Note: the PDK is modified. The flow below ran on ASAP7 with modified .lib files, in which the cells' delays, pin capacitances and power were randomly rescaled. The results are therefore not those of the original ASAP7. The other PDK files (.lef, .gds, wire RC) are unchanged.

==> src/rtl/sdram_arbiter_pkg.sv <==
// Shared types for the SDRAM request arbiter.
// Command opcodes, arbiter FSM states and host grant identifiers.
package sdram_arbiter_pkg;

    typedef enum logic [1:0] {
        CMD_NOP     = 2'd0,
        CMD_REFRESH = 2'd1,
        CMD_READ    = 2'd2,
        CMD_WRITE   = 2'd3
    } cmd_op_t;

    typedef enum logic [1:0] {
        ST_IDLE,
        ST_ISSUE,
        ST_WAIT,
        ST_DONE
    } arb_state_t;

    typedef enum logic {
        GRANT_READ  = 1'b0,
        GRANT_WRITE = 1'b1
    } grant_t;

endpackage

==> src/rtl/sdram_request_arbiter.sv <==
// Arbitrates refresh, host read and host write onto one SDRAM sequencer.
// Refresh has priority; read/write alternate on ties; no preemption.
module sdram_request_arbiter
    import sdram_arbiter_pkg::*;
#(
    parameter int ADDR_WIDTH      = 24,
    parameter int DATA_WIDTH      = 16,
    parameter int REFRESH_HOLDOFF = 3,
    parameter int TIMEOUT_CYCLES  = 1024
) (
    input  logic                  clock,
    input  logic                  reset,
    input  logic                  refresh_request,
    output logic                  refresh_response,
    input  logic                  rd_valid,
    output logic                  rd_ready,
    input  logic [ADDR_WIDTH-1:0] rd_addr,
    output logic [DATA_WIDTH-1:0] rd_data,
    output logic                  rd_data_valid,
    input  logic                  wr_valid,
    output logic                  wr_ready,
    input  logic [ADDR_WIDTH-1:0] wr_addr,
    input  logic [DATA_WIDTH-1:0] wr_data,
    output logic                  cmd_valid,
    input  logic                  cmd_ready,
    output logic [1:0]            cmd_op,
    output logic [ADDR_WIDTH-1:0] cmd_addr,
    output logic [DATA_WIDTH-1:0] cmd_wdata,
    input  logic                  cmd_done,
    input  logic [DATA_WIDTH-1:0] cmd_rdata,
    output logic                  busy,
    output logic                  timeout_error
);

    localparam int HW = $clog2(REFRESH_HOLDOFF + 2);
    localparam int WW = $clog2(TIMEOUT_CYCLES + 1);

    arb_state_t    state_q;
    cmd_op_t       op_q;
    grant_t        last_q;
    logic [HW-1:0] holdoff_q;
    logic [WW-1:0] wait_q;

    logic idle;
    logic ref_win;
    logic rd_win;
    logic wr_win;
    logic cmd_finish;

    assign idle    = (state_q == ST_IDLE);
    assign ref_win = idle && refresh_request && (holdoff_q == '0);
    assign rd_win  = idle && !ref_win && rd_valid
                     && (!wr_valid || last_q == GRANT_WRITE);
    assign wr_win  = idle && !ref_win && wr_valid
                     && (!rd_valid || last_q == GRANT_READ);

    assign rd_ready = rd_win;
    assign wr_ready = wr_win;
    assign busy     = !idle;
    assign cmd_op   = op_q;

    assign cmd_finish = ((state_q == ST_ISSUE) && cmd_ready && cmd_done)
                      || ((state_q == ST_WAIT) && cmd_done);

    always_ff @(posedge clock) begin
        if (reset) begin
            state_q          <= ST_IDLE;
            op_q             <= CMD_NOP;
            last_q           <= GRANT_WRITE;
            holdoff_q        <= '0;
            wait_q           <= '0;
            cmd_valid        <= 1'b0;
            cmd_addr         <= '0;
            cmd_wdata        <= '0;
            refresh_response <= 1'b0;
            rd_data_valid    <= 1'b0;
            rd_data          <= '0;
            timeout_error    <= 1'b0;
        end else begin
            refresh_response <= 1'b0;
            rd_data_valid    <= 1'b0;
            wait_q           <= '0;
            if (holdoff_q != '0)
                holdoff_q <= holdoff_q - HW'(1);

            // Completion pulses land in the DONE cycle that follows.
            if (cmd_finish) begin
                refresh_response <= (op_q == CMD_REFRESH);
                rd_data_valid    <= (op_q == CMD_READ);
                if (op_q == CMD_READ)
                    rd_data <= cmd_rdata;
            end

            unique case (state_q)
                ST_IDLE: begin
                    if (ref_win) begin
                        op_q      <= CMD_REFRESH;
                        cmd_addr  <= '0;
                        cmd_wdata <= '0;
                        cmd_valid <= 1'b1;
                        state_q   <= ST_ISSUE;
                    end else if (rd_win) begin
                        op_q      <= CMD_READ;
                        cmd_addr  <= rd_addr;
                        cmd_wdata <= '0;
                        cmd_valid <= 1'b1;
                        last_q    <= GRANT_READ;
                        state_q   <= ST_ISSUE;
                    end else if (wr_win) begin
                        op_q      <= CMD_WRITE;
                        cmd_addr  <= wr_addr;
                        cmd_wdata <= wr_data;
                        cmd_valid <= 1'b1;
                        last_q    <= GRANT_WRITE;
                        state_q   <= ST_ISSUE;
                    end
                end
                ST_ISSUE: begin
                    if (cmd_ready) begin
                        cmd_valid <= 1'b0;
                        state_q   <= cmd_done ? ST_DONE : ST_WAIT;
                    end
                end
                ST_WAIT: begin
                    wait_q <= wait_q;
                    if (wait_q != WW'(TIMEOUT_CYCLES))
                        wait_q <= wait_q + WW'(1);
                    if (wait_q == WW'(TIMEOUT_CYCLES - 1))
                        timeout_error <= 1'b1;
                    if (cmd_done)
                        state_q <= ST_DONE;
                end
                ST_DONE: begin
                    state_q <= ST_IDLE;
                    if (op_q == CMD_REFRESH)
                        holdoff_q <= HW'(REFRESH_HOLDOFF);
                end
                default: state_q <= ST_IDLE;
            endcase
        end
    end

endmodule

==> config.mk <==
export PLATFORM = asap7
export DESIGN_NAME = sdram_request_arbiter
export DESIGN_NICKNAME = d
export VERILOG_FILES = /design/src/rtl/sdram_arbiter_pkg.sv /design/src/rtl/sdram_request_arbiter.sv
export SDC_FILE = /design/constraint.sdc
export NUM_CORES = 1
export LEC_CHECK = 0
export BC_NLDM_LIB_FILES = /design/modified/asap7sc7p5t_AO_RVT_FF_nldm_211120.lib /design/modified/asap7sc7p5t_INVBUF_RVT_FF_nldm_220122.lib /design/modified/asap7sc7p5t_OA_RVT_FF_nldm_211120.lib /design/modified/asap7sc7p5t_SIMPLE_RVT_FF_nldm_211120.lib /design/modified/asap7sc7p5t_SEQ_RVT_FF_nldm_220123.lib
export BUFFER_PORTS_ARGS = -buffer_cell BUFx2_ASAP7_75t_R
export CAP_MARGIN = 20
export CORE_ASPECT_RATIO = 1.2
export CORE_MARGIN = 1
export CORE_UTILIZATION = 50
export CORNER = BC
export CTS_CLUSTER_DIAMETER = 20
export DETAILED_ROUTE_END_ITERATION = 8
export HOLD_SLACK_MARGIN = 6.0
export PLACE_DENSITY = 0.88
export SYNTH_ARGS = -nofsm -noshare
export SYNTH_HDL_FRONTEND = slang
export SYNTH_SLANG_ARGS = --single-unit
==> constraint.sdc <==
# times in ps, capacitances in fF
create_clock -name clock -period 179 [get_ports clock]
set_input_delay 26.85 -clock clock [delete_from_list [all_inputs] [get_ports clock]]
set_output_delay 26.85 -clock clock [all_outputs]
set_load 3 [all_outputs]
==> asap7_excerpts/config.mk <==
# Some lines of asap7/config.mk
# A value set with ?= is a default, which the design's own settings replace.
export DONT_USE_CELLS          = *x1p*_ASAP7* *xp*_ASAP7*
export DONT_USE_CELLS          += SDF* ICG*
export MIN_ROUTING_LAYER       ?= M2
export MIN_CLK_ROUTING_LAYER   ?= M4
export MAX_ROUTING_LAYER       ?= M7
==> asap7_excerpts/tech.lef <==
# Some lines of asap7/lef/asap7_tech_1x_201209.lef
LAYER M2
  TYPE ROUTING ;
  DIRECTION HORIZONTAL ;
  WIDTH 0.018 ;
  PITCH 0.045 0.036 ;
END M2
LAYER M3
  TYPE ROUTING ;
  DIRECTION VERTICAL ;
  PITCH 0.036 ;
  WIDTH 0.018 ;
END M3
LAYER M4
  TYPE ROUTING ;
  DIRECTION HORIZONTAL ;
  PITCH 0.048 ;
  WIDTH 0.024 ;
END M4
LAYER M5
  TYPE ROUTING ;
  DIRECTION VERTICAL ;
  PITCH 0.048 ;
  WIDTH 0.024 ;
END M5
LAYER M6
  TYPE ROUTING ;
  DIRECTION HORIZONTAL ;
  PITCH 0.064 ;
  WIDTH 0.032 ;
END M6
LAYER M7
  TYPE ROUTING ;
  DIRECTION VERTICAL ;
  PITCH 0.064 ;
  WIDTH 0.032 ;
  TYPE ROUTING ;
  DIRECTION VERTICAL ;
END M7
# Some lines of asap7/lef/asap7sc7p5t_28_R_1x_220121a.lef
SITE asap7sc7p5t
  CLASS CORE ;
  SIZE 0.054 BY 0.270 ;
END asap7sc7p5t
==> asap7_excerpts/setRC.tcl <==
# Some lines of asap7/setRC.tcl
# kohm/um and fF/um, for estimates until the routed wires are extracted.
set_layer_rc -layer M2 -resistance 4.62311E-02 -capacitance 1.84542E-01
set_layer_rc -layer M3 -resistance 3.63251E-02 -capacitance 1.53955E-01
set_layer_rc -layer M4 -resistance 2.03083E-02 -capacitance 1.89434E-01
set_layer_rc -layer M5 -resistance 1.93005E-02 -capacitance 1.71593E-01
set_layer_rc -layer M6 -resistance 1.18619E-02 -capacitance 1.76146E-01
set_layer_rc -layer M7 -resistance 1.25311E-02 -capacitance 1.47030E-01
set_wire_rc -signal -resistance 3.23151E-02 -capacitance 1.73323E-01
set_wire_rc -clock -resistance 5.13971E-02 -capacitance 1.44549E-01
==> asap7_excerpts/modified/cells.lib <==
/* modified .lib (not the original values) */
/* Excerpt of the modified library that the flow read. It holds, for a selection of cell families,
   the type with the most instances after synthesis (run 1). It also covers part of the worst setup
   path after synthesis (run 1). Delay tables are given for some arcs of that path, cut to the rows
   and columns near its slews and loads. Of an arc's conditions, only those that set its delay on
   the path are kept. Further tables are examples, with their first few index points only. Units and
   nominal conditions, the same in each file, are given once. Other cells, attributes and tables are
   omitted. */
/* /design/modified/asap7sc7p5t_AO_RVT_FF_nldm_211120.lib (modified) */
library (asap7sc7p5t_AO_RVT_FF_nldm_211120) {
  delay_model : table_lookup;
  capacitive_load_unit (1,ff);
  leakage_power_unit : "1pW";
  time_unit : "1ps";
  voltage_unit : "1V";
  nom_voltage : 0.77;
  lu_table_template (delay_template_7x7_x1) {
    variable_1 : input_net_transition;
    variable_2 : total_output_net_capacitance;
  }
  power_lut_template (power_template_7x7_x1) {
    variable_1 : input_transition_time;
    variable_2 : total_output_net_capacitance;
  }
  cell (AO221x1_ASAP7_75t_R) {
    area : 0.1458;
    leakage_power () {
      value : 42.6988;
    }
    pin (Y) {
      direction : output;
      function : "(A1 * A2) + (B1 * B2) + (C)";
      max_capacitance : 46.08;
      internal_power () {
        related_pin : "C";
        when : "(!A1 * !A2 * !B1 * !B2)";
        rise_power (power_template_7x7_x1) {
          index_1 ("5, 10, 20");
          index_2 ("0.72, 1.44");
          values ( \
            "0.137499, 0.143007", \
            "0.133465, 0.138716", \
            "0.129265, 0.131609" \
          );
        }
      }
    }
    pin (A1) {
      direction : input;
      capacitance : 0.456226;
      rise_capacitance : 0.449686;
      fall_capacitance : 0.456226;
    }
    pin (A2) {
      direction : input;
      capacitance : 0.426484;
      rise_capacitance : 0.42401;
      fall_capacitance : 0.426484;
    }
    pin (B1) {
      direction : input;
      capacitance : 0.496278;
      rise_capacitance : 0.496266;
      fall_capacitance : 0.496278;
    }
    pin (B2) {
      direction : input;
      capacitance : 0.4677;
      rise_capacitance : 0.4677;
      fall_capacitance : 0.463285;
    }
    pin (C) {
      direction : input;
      capacitance : 0.464938;
      rise_capacitance : 0.458219;
      fall_capacitance : 0.464938;
    }
  }
  cell (AO32x1_ASAP7_75t_R) {
    area : 0.11664;
    pin (Y) {
      direction : output;
      function : "(A1 * A2 * A3) + (B1 * B2)";
      max_capacitance : 46.08;
      timing () {
        related_pin : "A3";
        timing_sense : positive_unate;
        timing_type : combinational;
        when : "(A1 * A2 * !B1 * !B2)";
        cell_rise (delay_template_7x7_x1) {
          index_1 ("5, 10");
          index_2 ("0.72, 1.44");
          values ( \
            "11.978, 13.746", \
            "12.4862, 14.2567" \
          );
        }
      }
    }
    pin (A1) {
      direction : input;
      capacitance : 0.483662;
      rise_capacitance : 0.479399;
      fall_capacitance : 0.483662;
    }
    pin (A2) {
      direction : input;
      capacitance : 0.408671;
      rise_capacitance : 0.408671;
      fall_capacitance : 0.405758;
    }
    pin (A3) {
      direction : input;
      capacitance : 0.45018;
      rise_capacitance : 0.45018;
      fall_capacitance : 0.447034;
    }
    pin (B1) {
      direction : input;
      capacitance : 0.422741;
      rise_capacitance : 0.422088;
      fall_capacitance : 0.422741;
    }
    pin (B2) {
      direction : input;
      capacitance : 0.385487;
      rise_capacitance : 0.385487;
      fall_capacitance : 0.381021;
    }
  }
}
/* /design/modified/asap7sc7p5t_INVBUF_RVT_FF_nldm_220122.lib (modified) */
library (asap7sc7p5t_INVBUF_RVT_FF_nldm_211120) {
  lu_table_template (delay_template_7x7_x1) {
    variable_1 : input_net_transition;
    variable_2 : total_output_net_capacitance;
  }
  cell (BUFx2_ASAP7_75t_R) {
    area : 0.0729;
    leakage_power () {
      value : 66.9735;
    }
    pin (Y) {
      direction : output;
      function : "A";
      max_capacitance : 92.16;
    }
    pin (A) {
      direction : input;
      capacitance : 0.663598;
      rise_capacitance : 0.663598;
      fall_capacitance : 0.663212;
    }
  }
  cell (BUFx3_ASAP7_75t_R) {
    area : 0.08748;
    pin (Y) {
      direction : output;
      function : "A";
      max_capacitance : 92.16;
      timing () {
        related_pin : "A";
        timing_sense : positive_unate;
        timing_type : combinational;
        cell_rise (delay_template_7x7_x1) {
          index_1 ("5, 10, 20");
          index_2 ("1.44, 2.88, 5.76");
          values ( \
            "7.65541, 8.75866, 10.6712", \
            "8.66435, 9.75322, 11.6585", \
            "10.4448, 11.5467, 13.4603" \
          );
        }
      }
    }
    pin (A) {
      direction : input;
      capacitance : 0.79754;
      rise_capacitance : 0.797371;
      fall_capacitance : 0.79754;
    }
  }
  cell (INVx1_ASAP7_75t_R) {
    area : 0.04374;
    leakage_power () {
      value : 16.6343;
    }
    pin (Y) {
      direction : output;
      function : "!A";
      max_capacitance : 46.08;
      timing () {
        related_pin : "A";
        timing_sense : negative_unate;
        timing_type : combinational;
        cell_rise (delay_template_7x7_x1) {
          index_1 ("5, 10");
          index_2 ("0.72, 1.44, 2.88");
          values ( \
            "4.63325, 6.39499, 9.84474", \
            "5.95176, 7.89517, 11.3294" \
          );
        }
      }
    }
    pin (A) {
      direction : input;
      capacitance : 0.827296;
      rise_capacitance : 0.82725;
      fall_capacitance : 0.827296;
    }
  }
}
/* /design/modified/asap7sc7p5t_OA_RVT_FF_nldm_211120.lib (modified) */
library (asap7sc7p5t_OA_RVT_FF_nldm_211120) {
  lu_table_template (delay_template_7x7_x1) {
    variable_1 : input_net_transition;
    variable_2 : total_output_net_capacitance;
  }
  power_lut_template (power_template_7x7_x1) {
    variable_1 : input_transition_time;
    variable_2 : total_output_net_capacitance;
  }
  cell (OA211x2_ASAP7_75t_R) {
    area : 0.11664;
    leakage_power () {
      value : 112.067;
    }
    pin (Y) {
      direction : output;
      function : "(A1 * B * C) + (A2 * B * C)";
      max_capacitance : 92.16;
      timing () {
        related_pin : "A1";
        timing_sense : positive_unate;
        timing_type : combinational;
        cell_rise (delay_template_7x7_x1) {
          index_1 ("5, 10, 20");
          index_2 ("1.44, 2.88, 5.76");
          values ( \
            "11.6154, 13.3461, 16.2046", \
            "12.4672, 14.1405, 17.0127", \
            "14.1073, 15.8212, 18.6826" \
          );
        }
      }
      internal_power () {
        related_pin : "C";
        when : "(!A1 * A2 * B)";
        rise_power (power_template_7x7_x1) {
          index_1 ("5, 10");
          index_2 ("1.44, 2.88, 5.76");
          values ( \
            "0.215265, 0.220893, 0.229554", \
            "0.213269, 0.218706, 0.227442" \
          );
        }
      }
    }
    pin (A1) {
      direction : input;
      capacitance : 0.546578;
      rise_capacitance : 0.542005;
      fall_capacitance : 0.546578;
    }
    pin (A2) {
      direction : input;
      capacitance : 0.576123;
      rise_capacitance : 0.575768;
      fall_capacitance : 0.576123;
    }
    pin (B) {
      direction : input;
      capacitance : 0.441387;
      rise_capacitance : 0.441387;
      fall_capacitance : 0.434594;
    }
    pin (C) {
      direction : input;
      capacitance : 0.451734;
      rise_capacitance : 0.451734;
      fall_capacitance : 0.443533;
    }
  }
}
/* /design/modified/asap7sc7p5t_SIMPLE_RVT_FF_nldm_211120.lib (modified) */
library (asap7sc7p5t_SIMPLE_RVT_FF_nldm_250407) {
  lu_table_template (delay_template_7x7) {
    variable_1 : input_net_transition;
    variable_2 : total_output_net_capacitance;
  }
  cell (AND3x1_ASAP7_75t_R) {
    area : 0.08748;
    cell_leakage_power : 36.7549;
    leakage_power () {
      value : 36.7549;
    }
    pin (Y) {
      direction : output;
      function : "(A * B * C)";
      max_capacitance : 46.08;
      timing () {
        related_pin : "A";
        timing_sense : positive_unate;
        timing_type : combinational;
        cell_rise (delay_template_7x7) {
          index_1 ("5, 10, 20");
          index_2 ("0.72, 1.44, 2.88");
          values ( \
            "11.3844, 13.2347, 16.3941", \
            "12.292, 14.132, 17.2865", \
            "14.0911, 15.9407, 19.1052" \
          );
        }
      }
    }
    pin (A) {
      direction : input;
      capacitance : 0.685988;
      rise_capacitance : 0.685043;
      fall_capacitance : 0.685988;
    }
    pin (B) {
      direction : input;
      capacitance : 0.643069;
      rise_capacitance : 0.643069;
      fall_capacitance : 0.63134;
    }
    pin (C) {
      direction : input;
      capacitance : 0.677688;
      rise_capacitance : 0.677688;
      fall_capacitance : 0.665152;
    }
  }
  cell (NAND2x1_ASAP7_75t_R) {
    area : 0.08748;
    cell_leakage_power : 73.0228;
    leakage_power () {
      value : 73.0228;
    }
    pin (Y) {
      direction : output;
      function : "(!A) + (!B)";
      max_capacitance : 46.08;
      timing () {
        related_pin : "A";
        timing_sense : negative_unate;
        timing_type : combinational;
        cell_rise (delay_template_7x7) {
          index_1 ("5, 10, 20");
          index_2 ("0.72, 1.44");
          values ( \
            "4.18767, 5.26889", \
            "5.07275, 6.16043", \
            "6.63892, 7.93309" \
          );
        }
      }
    }
    pin (A) {
      direction : input;
      capacitance : 0.949502;
      rise_capacitance : 0.949502;
      fall_capacitance : 0.919873;
    }
    pin (B) {
      direction : input;
      capacitance : 0.950884;
      rise_capacitance : 0.949467;
      fall_capacitance : 0.950884;
    }
  }
  cell (NOR2x1_ASAP7_75t_R) {
    area : 0.08748;
    cell_leakage_power : 35.3221;
    leakage_power () {
      value : 35.3221;
    }
    pin (Y) {
      direction : output;
      function : "(!A * !B)";
      max_capacitance : 46.08;
      timing () {
        related_pin : "B";
        timing_sense : negative_unate;
        timing_type : combinational;
        cell_rise (delay_template_7x7) {
          index_1 ("10, 20, 40");
          index_2 ("0.72, 1.44");
          values ( \
            "5.14552, 6.60107", \
            "6.38312, 8.33175", \
            "8.04118, 10.5741" \
          );
        }
      }
    }
    pin (A) {
      direction : input;
      capacitance : 1.03497;
      rise_capacitance : 1.00011;
      fall_capacitance : 1.03497;
    }
    pin (B) {
      direction : input;
      capacitance : 1.04898;
      rise_capacitance : 1.04898;
      fall_capacitance : 1.04712;
    }
  }
  cell (OR3x1_ASAP7_75t_R) {
    area : 0.08748;
    cell_leakage_power : 50.2366;
    leakage_power () {
      value : 50.2366;
    }
    pin (Y) {
      direction : output;
      function : "(A) + (B) + (C)";
      max_capacitance : 46.08;
    }
    pin (A) {
      direction : input;
      capacitance : 0.62101;
      rise_capacitance : 0.62101;
      fall_capacitance : 0.619844;
    }
    pin (B) {
      direction : input;
      capacitance : 0.582528;
      rise_capacitance : 0.571387;
      fall_capacitance : 0.582528;
    }
    pin (C) {
      direction : input;
      capacitance : 0.613955;
      rise_capacitance : 0.601505;
      fall_capacitance : 0.613955;
    }
  }
  cell (OR5x2_ASAP7_75t_R) {
    area : 0.13122;
    pin (Y) {
      direction : output;
      function : "(A) + (B) + (C) + (D) + (E)";
      max_capacitance : 92.16;
      timing () {
        related_pin : "A";
        timing_sense : positive_unate;
        timing_type : combinational;
        cell_fall (delay_template_7x7) {
          index_1 ("20, 40");
          index_2 ("2.88, 5.76, 11.52");
          values ( \
            "28.6043, 32.7881, 39.5321", \
            "32.5479, 36.721, 43.4783" \
          );
        }
      }
    }
    pin (A) {
      direction : input;
      capacitance : 0.5389;
      rise_capacitance : 0.5389;
      fall_capacitance : 0.537474;
    }
    pin (B) {
      direction : input;
      capacitance : 0.496416;
      rise_capacitance : 0.485617;
      fall_capacitance : 0.496416;
    }
    pin (C) {
      direction : input;
      capacitance : 0.494526;
      rise_capacitance : 0.483071;
      fall_capacitance : 0.494526;
    }
    pin (D) {
      direction : input;
      capacitance : 0.494408;
      rise_capacitance : 0.482242;
      fall_capacitance : 0.494408;
    }
    pin (E) {
      direction : input;
      capacitance : 0.534283;
      rise_capacitance : 0.521417;
      fall_capacitance : 0.534283;
    }
  }
  cell (XOR2x2_ASAP7_75t_R) {
    area : 0.16038;
    cell_leakage_power : 162.452;
    leakage_power () {
      value : 162.452;
    }
    pin (Y) {
      direction : output;
      function : "(A * !B) + (!A * B)";
      max_capacitance : 92.16;
      timing () {
        related_pin : "A";
        timing_sense : non_unate;
        timing_type : combinational;
        cell_rise (delay_template_7x7) {
          index_1 ("5, 10");
          index_2 ("1.44, 2.88, 5.76");
          values ( \
            "15.0214, 16.7025, 19.5644", \
            "15.9756, 17.6594, 20.5206" \
          );
        }
      }
    }
    pin (A) {
      direction : input;
      capacitance : 1.12528;
      rise_capacitance : 1.03815;
      fall_capacitance : 1.12528;
    }
    pin (B) {
      direction : input;
      capacitance : 1.22237;
      rise_capacitance : 1.22237;
      fall_capacitance : 1.21498;
    }
  }
}
/* /design/modified/asap7sc7p5t_SEQ_RVT_FF_nldm_220123.lib (modified) */
library (asap7sc7p5t_SEQ_RVT_FF_nldm_220123) {
  lu_table_template (delay_template_7x7) {
    variable_1 : input_net_transition;
    variable_2 : total_output_net_capacitance;
  }
  power_lut_template (passive_power_template_7x1) {
    variable_1 : input_transition_time;
  }
  cell (DFFHQNx1_ASAP7_75t_R) {
    area : 0.2916;
    leakage_power () {
      value : 158.233;
    }
    pin (QN) {
      direction : output;
      function : "IQN";
      max_capacitance : 46.08;
      timing () {
        related_pin : "CLK";
        timing_sense : non_unate;
        timing_type : rising_edge;
        cell_fall (delay_template_7x7) {
          index_1 ("5, 10");
          index_2 ("2.88, 5.76");
          values ( \
            "29.9272, 36.3064", \
            "31.0284, 37.4069" \
          );
        }
      }
    }
    pin (CLK) {
      direction : input;
      capacitance : 0.574211;
      rise_capacitance : 0.569194;
      fall_capacitance : 0.574211;
      internal_power () {
        when : "(!D * !QN)";
        fall_power (passive_power_template_7x1) {
          index_1 ("5, 10");
          values ( \
            "0.817531, 0.810932" \
          );
        }
      }
    }
    pin (D) {
      direction : input;
      capacitance : 0.683485;
      rise_capacitance : 0.683485;
      fall_capacitance : 0.681182;
    }
    ff (IQN,IQNN) {
      clocked_on : "CLK";
      next_state : "!D";
    }
  }
}
# results with the modified .lib
# The excerpt's cells in the synthesized netlist (run 1)
# synth_cells_by_type
lib_cell,count,total_area_um2
DFFHQNx1,79,23.036
INVx1,70,3.062
OA211x2,37,4.316
AND3x1,35,3.062
AO221x1,24,3.499
BUFx2,20,1.458
NAND2x1,11,0.962
OR3x1,6,0.525
NOR2x1,4,0.350
BUFx3,3,0.262
XOR2x2,1,0.160
OR5x2,1,0.131
AO32x1,1,0.117
types not in the excerpt (21),75,9.652
all cells,367,50.593

# Slew, load and delay along the worst setup path after synthesis (run 1)
# OpenSTA, ideal clock, no wires.
# synth_path_start
kind,register to register
launch_clock_arrival_ps,0.0
# synth_arcs
lib_cell,pins,edges,input_transition_ps,fanout,output_load_fF,arc_delay_ps,t_out_ps
DFFHQNx1,CLK -> QN,rise -> fall,0.0,6,4.79,33.1,33.1
OR5x2,A -> Y,fall -> fall,24.3,7,4.45,31.7,64.8
OR5x1,E -> Y,fall -> fall,16.2,3,2.63,29.7,94.5
NOR2x1,B -> Y,fall -> rise,15.6,1,0.45,5.2,99.7
AO32x1,A3 -> Y,rise -> rise,6.5,1,0.80,12.3,112.0
BUFx3,A -> Y,rise -> rise,7.4,1,0.68,7.6,119.5
# synth_path_end
arrival_ps,119.5
required_time_ps,168.4
path_slack_ps,48.9

# results with the modified .lib
==> out/qor.yml, run 1 <==
synth_largest_area_cell: "DFFHQNx1"
final_util: 0.6981
regToRegSetupSlack_ps: 25
cts_buffer_depth: 2
diodes: 0
root_buffer: "BUFx4"
grt-ovfl-total: 0
min_path_type: "in2reg"
cts.clk_slew.worst_paths_ps: 13
place_ws_ps: 34.64
worst_slew_pin_slew_ps: 77.64
reg2reg_depth: 6
num_vias: 4390
postRouteAntennaNets: 0
setup_viol: 0
arrival_ps: 138
wl_per_cell_um: 1.906
yosysSeqAreaShare: 0.4553
synthToLayoutAreaGrowth_pct: 35.99
totalWireLength_um: 1254
synth.area.top_cells: "DFFHQNx1, OA211x2, AO211x2, AO221x1, AND3x1"
cts_buffers: 9
fin_crit_sh: 0.9215
insertion_delay_ps: 31
num_rows: 40
rsz0062_at_grt: "false"
syn-num-nets: 454
crit_path_start_kind: "register"
maxCapViolCount: 0
core_area_um2: 98.56
postCtsSetupBuffers: 0
path_cells: "AND4x2 > NOR2x1 > NAND2x2 > INVx2 > BUFx2"
worst_slew_margin_rel: 0.7574
synth-seq-cells: 79
yosys_warnings: 1
cp-end-kind: "output port"
fmax_mhz: 6062
crit_end: "wr_ready"
drc: 0
via_per_inst: 6.672
netlist_area_um2: 50.59
hold_viol_final: 0
maxSlewViolCount: 0
crit_fanout: 17
pin_count: 152
crit_type: "reg2out"
cts_sinks: 79
synth_cells: 367
power_density_nw_per_um2: 22180
drt_iter0_markers: 168
ctsResizeCount: 0
grt_util_all_layers: 0.1005
crit_start: "holdoff_q[0]"
htree_levels: 3
cp.required_ps: 152
grt_pass1_vias: 4206
grt_max_degree: 25
synth_cell_types: 34
syn_area_per_cell_um2: 0.1379
setup_ws_ps: 14.05
layout.nets: 660
dieArea_um2: 145.6
leakage_uw: 0.03503
peakVddDrop_mv: 8.324
chipWidth_um: 11.18
m4_length_um: 117
initial_utilization: 0.5133
cts_tree: "done"
slowest_stage: "DFFHQNx1"
dp_hpwl_um: 886.8
finalCriticalPeriod_ps: 165.0
top_layer: "M7"
worstReg2RegStart: "state_q[0]"
wl_m2_um: 394
portBuffers: 151
skew_ps: 2.068
status: "finished clean"
m3_length_um: 627
reg2reg_to: "cmd_addr[4]"
drive_gt1_frac: 0.5398
yosysTopAreaCellShare: 0.4553
grt_pass1_wl_um: 1888
critical_path.max_stage_delay_ps: 33
finalSetupTns_ps: 0
gp_congestion: 0.5416
die_h_um: 13.02
first_pass_iters: 4
nFillCells: 447
==> critical path: cells and delay by family (launching register included) <==
kind	cells	cell delay, ps
AND/OR/NAND/NOR	3	53
flip-flops	1	33
buffers and inverters	2	18
==> layout make-up <==
| cell class | count | area (um^2) | share of cell area |
|---|---|---|---|
| clock buffers | 13 | 1.414 | 0.02056 |
| clock inverters | 3 | 0.2041 | 0.002967 |
| inverters | 74 | 3.310 | 0.04810 |
| multi-input cells | 191 | 22.53 | 0.3274 |
| flip-flops and latches | 79 | 23.04 | 0.3348 |
| well taps | 80 | 2.333 | 0.03391 |
| repair buffers | 218 | 15.98 | 0.2323 |
==> cells in the mapped netlist <==
master and n:
OR4x1 2, AND4x1 4, OR5x1 1, OR3x1 6
BUFx3 3, OA211x2 37, INVx1 70, AND2x4 1
OR4x2 2, AO21x1 21, AND2x2 5, NOR2x1 4
AO221x1 24, OR2x2 2, AND3x2 1, OA21x2 3
OR2x4 2, AO211x2 16, INVx2 3, AND5x1 1
INVx3 1, OAI21x1 2, AND4x2 1, NAND2x1 11
XOR2x2 1, OR5x2 1, NAND2x2 1, DFFHQNx1 79
AOI211x1 1, AOI21x1 4, OA31x2 1, BUFx2 20
AO32x1 1, AND3x1 35
==> placed cells by master, fill, tap and decap left out, types with 9 or more instances in the layout <==
cell type,synthesis,routed
AND3x1,35,35
AO211x2,16,16
AO21x1,21,21
AO221x1,24,24
BUFx2,20,214
BUFx4,0,9
DFFHQNx1,79,79
INVx1,70,70
NAND2x1,11,11
OA211x2,37,37
==> per-layer routing <==
layer | track usage | up-vias
M7 | 0 | -
M4 | 0.02827 | 136
M2 | 0.1982 | 2194
M1 | - | 1703
M3 | 0.2089 | 353
M5 | 0.05726 | 2
M6 | 0 | 2
==> flip-flops by register name (all words and copies together) (netlist names) <==
| name | cells |
|---|---|
| cmd_valid | 1 |
| rd_data | 16 |
| cmd_wdata | 16 |
| timeout_error | 1 |
| cmd_addr | 24 |
| last_q | 1 |
| cmd_op | 2 |
| refresh_response | 1 |
| wait_q | 11 |
| holdoff_q | 3 |
| state_q | 2 |
| rd_data_valid | 1 |
==> metrics by stage <==
| stage | cells | total power [uW] | hold WS (ps) | instance area [um^2] |
|---|---|---|---|---|
| 2_1_floorplan | 367 | 976.4 | 22.97 | 50.59 |
| 3_3_place_gp | 581 | 1058 | 28.85 | 62.74 |
| 3_5_place_dp | 581 | 1062 | 28.86 | 62.74 |
| 4_1_cts | 630 | 1512 | 6.015 | 66.76 |
| 5_1_grt | 658 | 1557 | 6.101 | 68.80 |
| 6_report | 658 | 1526 | 7.273 | 68.80 |
==> how the worst min path moves through the flow <==
| stage | start | to | cells past startpoint |
|---|---|---|---|
| 2_1_floorplan | reset | holdoff_q[0] | 1 |
| 3_3_place_gp | cmd_op[1] | refresh_response | 1 |
| 3_5_place_dp | cmd_op[1] | refresh_response | 1 |
| 4_1_cts | rd_addr[14] | cmd_addr[14] | 2 |
| 5_1_grt | wr_data[2] | cmd_wdata[2] | 2 |
| 6_report | rd_addr[18] | cmd_addr[18] | 2 |
==> logic make-up after synthesis <==
family,synth area share
AO/OA/AOI/OAI,0.2945
buffers and inverters,0.09942
AND/OR/NAND/NOR,0.1476
flip-flops,0.4553
XOR/XNOR,0.003170
==> where the power goes <==
group          internal [uW]  switching (uW)  leakage [uW]
sequential               791            12.7        0.0136
combinational            135             134        0.0206
clock                    204             250      0.000895
total                   1130             397        0.0350
==> repair_timing <==
action,in CTS,in global routing
setup endpoints to repair,0,0
hold buffers,33,28
endpoints found under the hold margin,28,28
Power figures use the tool's default switching activity.
==> run 2, diff against run 1 <==
BUFFER_PORTS_ARGS = default   (was -buffer_cell BUFx2_ASAP7_75t_R)
CORE_UTILIZATION = 62   (was 50)
DONT_BUFFER_PORTS = 1   (was default)
PLACE_DENSITY = 0.87   (was 0.88)
# results with the modified .lib
==> out/qor.yml, run 2 (same netlist as run 1, synthesis figures left out) <==
num_vias: 4070
wl_per_cell_um: 2.157
peakVddDrop_mv: 7.519
cts_buffers: 9
skew_ps: 3.107
worstHoldStart: "cmd_done"
fin_crit_sh: 0.9445
whs_endpoint: "state_q[0]"
gp_congestion: 0.5287
htree_levels: 3
worst_slew_pin_slew_ps: 72.90
critical_path.max_stage_delay_ps: 36
via_per_inst: 7.191
initial_utilization: 0.6341
p_clk_frac: 0.264
die_h_um: 11.90
drc: 0
layout.nets: 576
drt_iter0_markers: 171
first_pass_iters: 4
maxCapViolCount: 0
leakage_uw: 0.03170
min_path_type: "in2reg"
top_register: "cmd_addr"
wl_m2_um: 348
insertion_delay_ps: 32
grt_pass1_wl_um: 1709
finalCriticalPeriod_ps: 169.1
portBuffers: 0
nFillCells: 318
seqPwrFrac: 0.571
totalWireLength_um: 1221
status: "finished clean"
regToRegSetupSlack_ps: 25
path_cells: "AND2x4 > INVx3 > NOR2x1 > BUFx3 > NAND2x2 > INVx2"
dieArea_um2: 121.9
chipWidth_um: 10.25
final_area_um2: 62.11
grt_util_all_layers: 0.1129
finalSetupTns_ps: 0
cp.required_ps: 152
hold_slack_ps: 8.849
maxSlewViolCount: 0
crit_fanout: 19
crit_type: "reg2out"
rsz0062_at_grt: "false"
grt-ovfl-total: 0
arrival_ps: 142
p_switching_uw: 386.1
final_cell_mix: "BUFx2, DFFHQNx1, INVx1"
root_buffer: "BUFx2"
cts.clk_slew.worst_paths_ps: 20
grt_max_degree: 29
crit_path_start_kind: "register"
place_area_um2: 51.32
num_rows: 36
cts_sinks: 79
pin_count: 152
largest_reg_flops: 24
worst_hold_path.num_cells: 2
cts_buffer_depth: 2
top_layer: "M5"
internal_power_uw: 1012
fmax_mhz: 5915
reg2reg_depth: 6
dp_hpwl_um: 770.2
combPwrFrac: 0.164
synthToLayoutAreaGrowth_pct: 22.77
slowest_stage: "DFFHQNx2"
switching_share: 0.2761
grt_pass1_vias: 3650
largestRegisters: "cmd_addr x24, cmd_wdata x16, rd_data x16"
mostFrequentLayoutCell: "BUFx2"
cp-end-kind: "output port"
cts_tree: "done"
postRouteAntennaNets: 0
setup_viol: 0
core_area_um2: 79.78
drive_gt1_frac: 0.4656
hold_viol_final: 0
diodes: 0
power_density_nw_per_um2: 22510
worst_slew_margin_rel: 0.7722
m3_length_um: 598
reg2reg_to: "cmd_addr[12]"
worstReg2RegStart: "state_q[1]"
m4_length_um: 152
run 2: cell count changes in the layout (fill, tap and decap cells not counted):
cell,before,now
BUFx2,214,137
INVx2,4,6
BUFx4,9,0
BUFx3,6,8
DFFHQNx2,0,2
DFFHQNx1,79,77
INVx3,3,2
BUFx8,2,1
run 2: worst max-delay path, delay by kind of cell (launching register included):
kind | cells | cell delay [ps]
buf+inv | 3 | 32
flops | 1 | 36
simple gates | 3 | 34
run 2: cell type report:
type / count / area (um^2) / share of cell area
Sequential cell: 79 / 23.07 / 0.3714
Multi-Input combinational cell: 191 / 22.53 / 0.3627
Timing Repair Buffer: 134 / 9.885 / 0.1592
Inverter: 74 / 3.310 / 0.05329
Tap cell: 72 / 2.100 / 0.03380
Clock buffer: 12 / 0.9769 / 0.01573
Clock inverter: 4 / 0.2479 / 0.003991
run 2: worst max path at each step:
stage	startpoint	endpoint	cells after the start
3_5_place_dp	state_q[0]	cmd_addr[12]	5
4_1_cts	state_q[0]	wr_ready	6
6_report	state_q[0]	wr_ready	6
2_1_floorplan	wait_q[0]	timeout_error	5
3_3_place_gp	state_q[0]	cmd_addr[23]	5
5_1_grt	state_q[1]	wr_ready	6
run 2: what timing repair did:
action | CTS | global route
setup buffers | 0 | 4
setup endpoints to repair | 0 | 1
hold buffers | 101 | 25
hold endpoints to repair | 59 | 25
gates resized for setup | 0 | 2
run 2: stage by stage:
step | utilization | std cells | setup slack (ps) | total power, uW
finish | 0.7785 | 566 | 9.943 | 1398
global route | 0.7785 | 566 | 4.462 | 1426
CTS | 0.7509 | 537 | 2.455 | 1376
detailed placement | 0.6433 | 420 | 37.14 | 984.4
global placement | 0.6433 | 420 | 40.79 | 982.1
floorplan | - | 367 | 48.87 | 976.4
run 2: routing by layer:
layer	track usage	vias to the layer above
M2	0.2129	2038
M1	-	1535
M6	0	0
M3	0.2333	370
M4	0.04995	127
M5	0.05729	0
M7	0	-
run 2: power by group through the flow:
stage / Sequential [uW] / Combinational (uW) / Clock (uW)
after floorplan: 826 / 150 / 0
after global placement: 827 / 155 / 0
after detailed placement: 828 / 157 / 0
after CTS: 799 / 208 / 369
after global routing: 799 / 237 / 389
final: 799 / 230 / 370
==> run 3, diff against run 2 <==
PLACE_DENSITY = 0.91   (was 0.87)
SETUP_SLACK_MARGIN = 10.0   (was default)
# results with the modified .lib
==> out/qor.yml, run 3 (same netlist as run 1, synthesis figures left out) <==
status: "finished clean"
maxCapViolCount: 0
skew_ps: 3.442
pin_count: 152
critPathBufInv: 2
drive_gt1_frac: 0.4657
fmax_mhz: 6112
cp.required_ps: 152
seqPwrFrac: 0.558
worst_slew_pin_slew_ps: 74.21
layout.nets: 578
cp-end-kind: "output port"
worstHoldStart: "cmd_done"
crit_type: "reg2out"
grt_pass1_wl_um: 1765
gp_congestion: 0.5381
regToRegSetupSlack_ps: 33
rsz0062_at_grt: "false"
cts_sinks: 79
top_register: "cmd_addr"
crit_path_start_kind: "register"
largestRegisters: "cmd_addr x24, cmd_wdata x16, rd_data x16"
finalSetupTns_ps: 0
switching_share: 0.2734
final_cell_mix: "BUFx2, DFFHQNx1, INVx1"
dp_hpwl_um: 762.6
min_path_type: "in2reg"
dieArea_um2: 121.9
chipWidth_um: 10.25
drt_iter0_markers: 199
core_area_um2: 79.78
grt_util_all_layers: 0.1161
arrival_ps: 137
wl_per_cell_um: 2.158
crit_fanout: 19
insertion_delay_ps: 33
grt_max_degree: 29
num_rows: 36
maxSlewViolCount: 0
worstReg2RegStart: "state_q[1]"
mostFrequentLayoutCell: "BUFx2"
num_vias: 4142
crit_start: "holdoff_q[2]"
totalWireLength_um: 1226
hold_viol_final: 0
via_per_inst: 7.292
power_density_nw_per_um2: 22890
combPwrFrac: 0.161
cts.clk_slew.worst_paths_ps: 19
setup_viol: 0
worst_slew_margin_rel: 0.7681
peakVddDrop_mv: 7.088
initial_utilization: 0.6341
grt-ovfl-total: 0
crit_family: "simple AND/OR/NAND/NOR gates"
die_h_um: 11.90
hold_slack_ps: 8.712
cts_tree: "done"
drc: 0
critical_path.max_stage_delay_ps: 33
p_switching_uw: 390.5
cts_buffers: 9
portBuffers: 0
synthToLayoutAreaGrowth_pct: 23.31
finalCriticalPeriod_ps: 163.6
root_buffer: "BUFx2"
htree_levels: 3
largest_reg_flops: 24
internal_power_uw: 1038
slowest_stage: "DFFHQNx1"
grt_pass1_vias: 3822
fin_crit_sh: 0.9140
cts_buffer_depth: 2
first_pass_iters: 4
diodes: 0
postRouteAntennaNets: 0
leakage_uw: 0.03192
p_clk_frac: 0.280
path_cells: "AND4x2 > NOR2x1 > BUFx3 > NAND2x2 > INVx2"
## run 3: power by group through the flow
stage / clock network, uW / registers [uW] / logic [uW]
global route: 417 / 798 / 238
floorplan: 0 / 826 / 150
global placement: 0 / 827 / 155
CTS: 396 / 798 / 213
detailed placement: 0 / 827 / 156
finish: 400 / 797 / 230
## run 3: final cells by class
type | instances | area (um^2)
flip-flops and latches | 79 | 23.05
multi-input cells | 191 | 22.53
fillers | 331 | 17.39
repair buffers | 136 | 10.05
inverters | 74 | 3.310
well taps | 72 | 2.100
clock buffers | 13 | 1.152
clock inverters | 3 | 0.2041
## run 3: stage by stage
step,instance area [um^2],worst slack (ps),total power (uW),utilization,instances
finish,62.39,15.39,1428,0.7820,568
global route,62.39,9.970,1454,0.7820,568
CTS,60.40,17.41,1407,0.7571,541
detailed placement,51.32,38.51,984.0,0.6433,420
global placement,51.32,40.12,982.0,0.6433,420
floorplan,50.59,48.87,976.4,-,367
## run 3: final timing paths
kind	to	cells past startpoint
setup / recovery	wr_ready	5
setup reg to reg	cmd_addr[8]	6
hold reg to reg	wait_q[10]	1
hold / removal	refresh_response	3
## run 3: repair_timing
| item | CTS | global route |
|---|---|---|
| hold endpoints to repair | 60 | 26 |
| setup buffers | 4 | 1 |
| resized for setup | 1 | 0 |
| endpoints found under the setup margin | 1 | 1 |
| pin swaps | 1 | 0 |
| hold buffers | 101 | 26 |
## run 3: worst min-delay path, delay by kind of cell
kind          cells  cell delay, ps
buf+inv           2              15
simple gates      1               8
## run 3: routing by layer
layer	vias up	global-route usage	wire [um]
M1	1539	-	-
M2	2048	0.2149	345
M3	417	0.2379	596
M4	138	0.05167	160
M5	0	0.06538	123
M6	0	0	0
M7	-	0	0
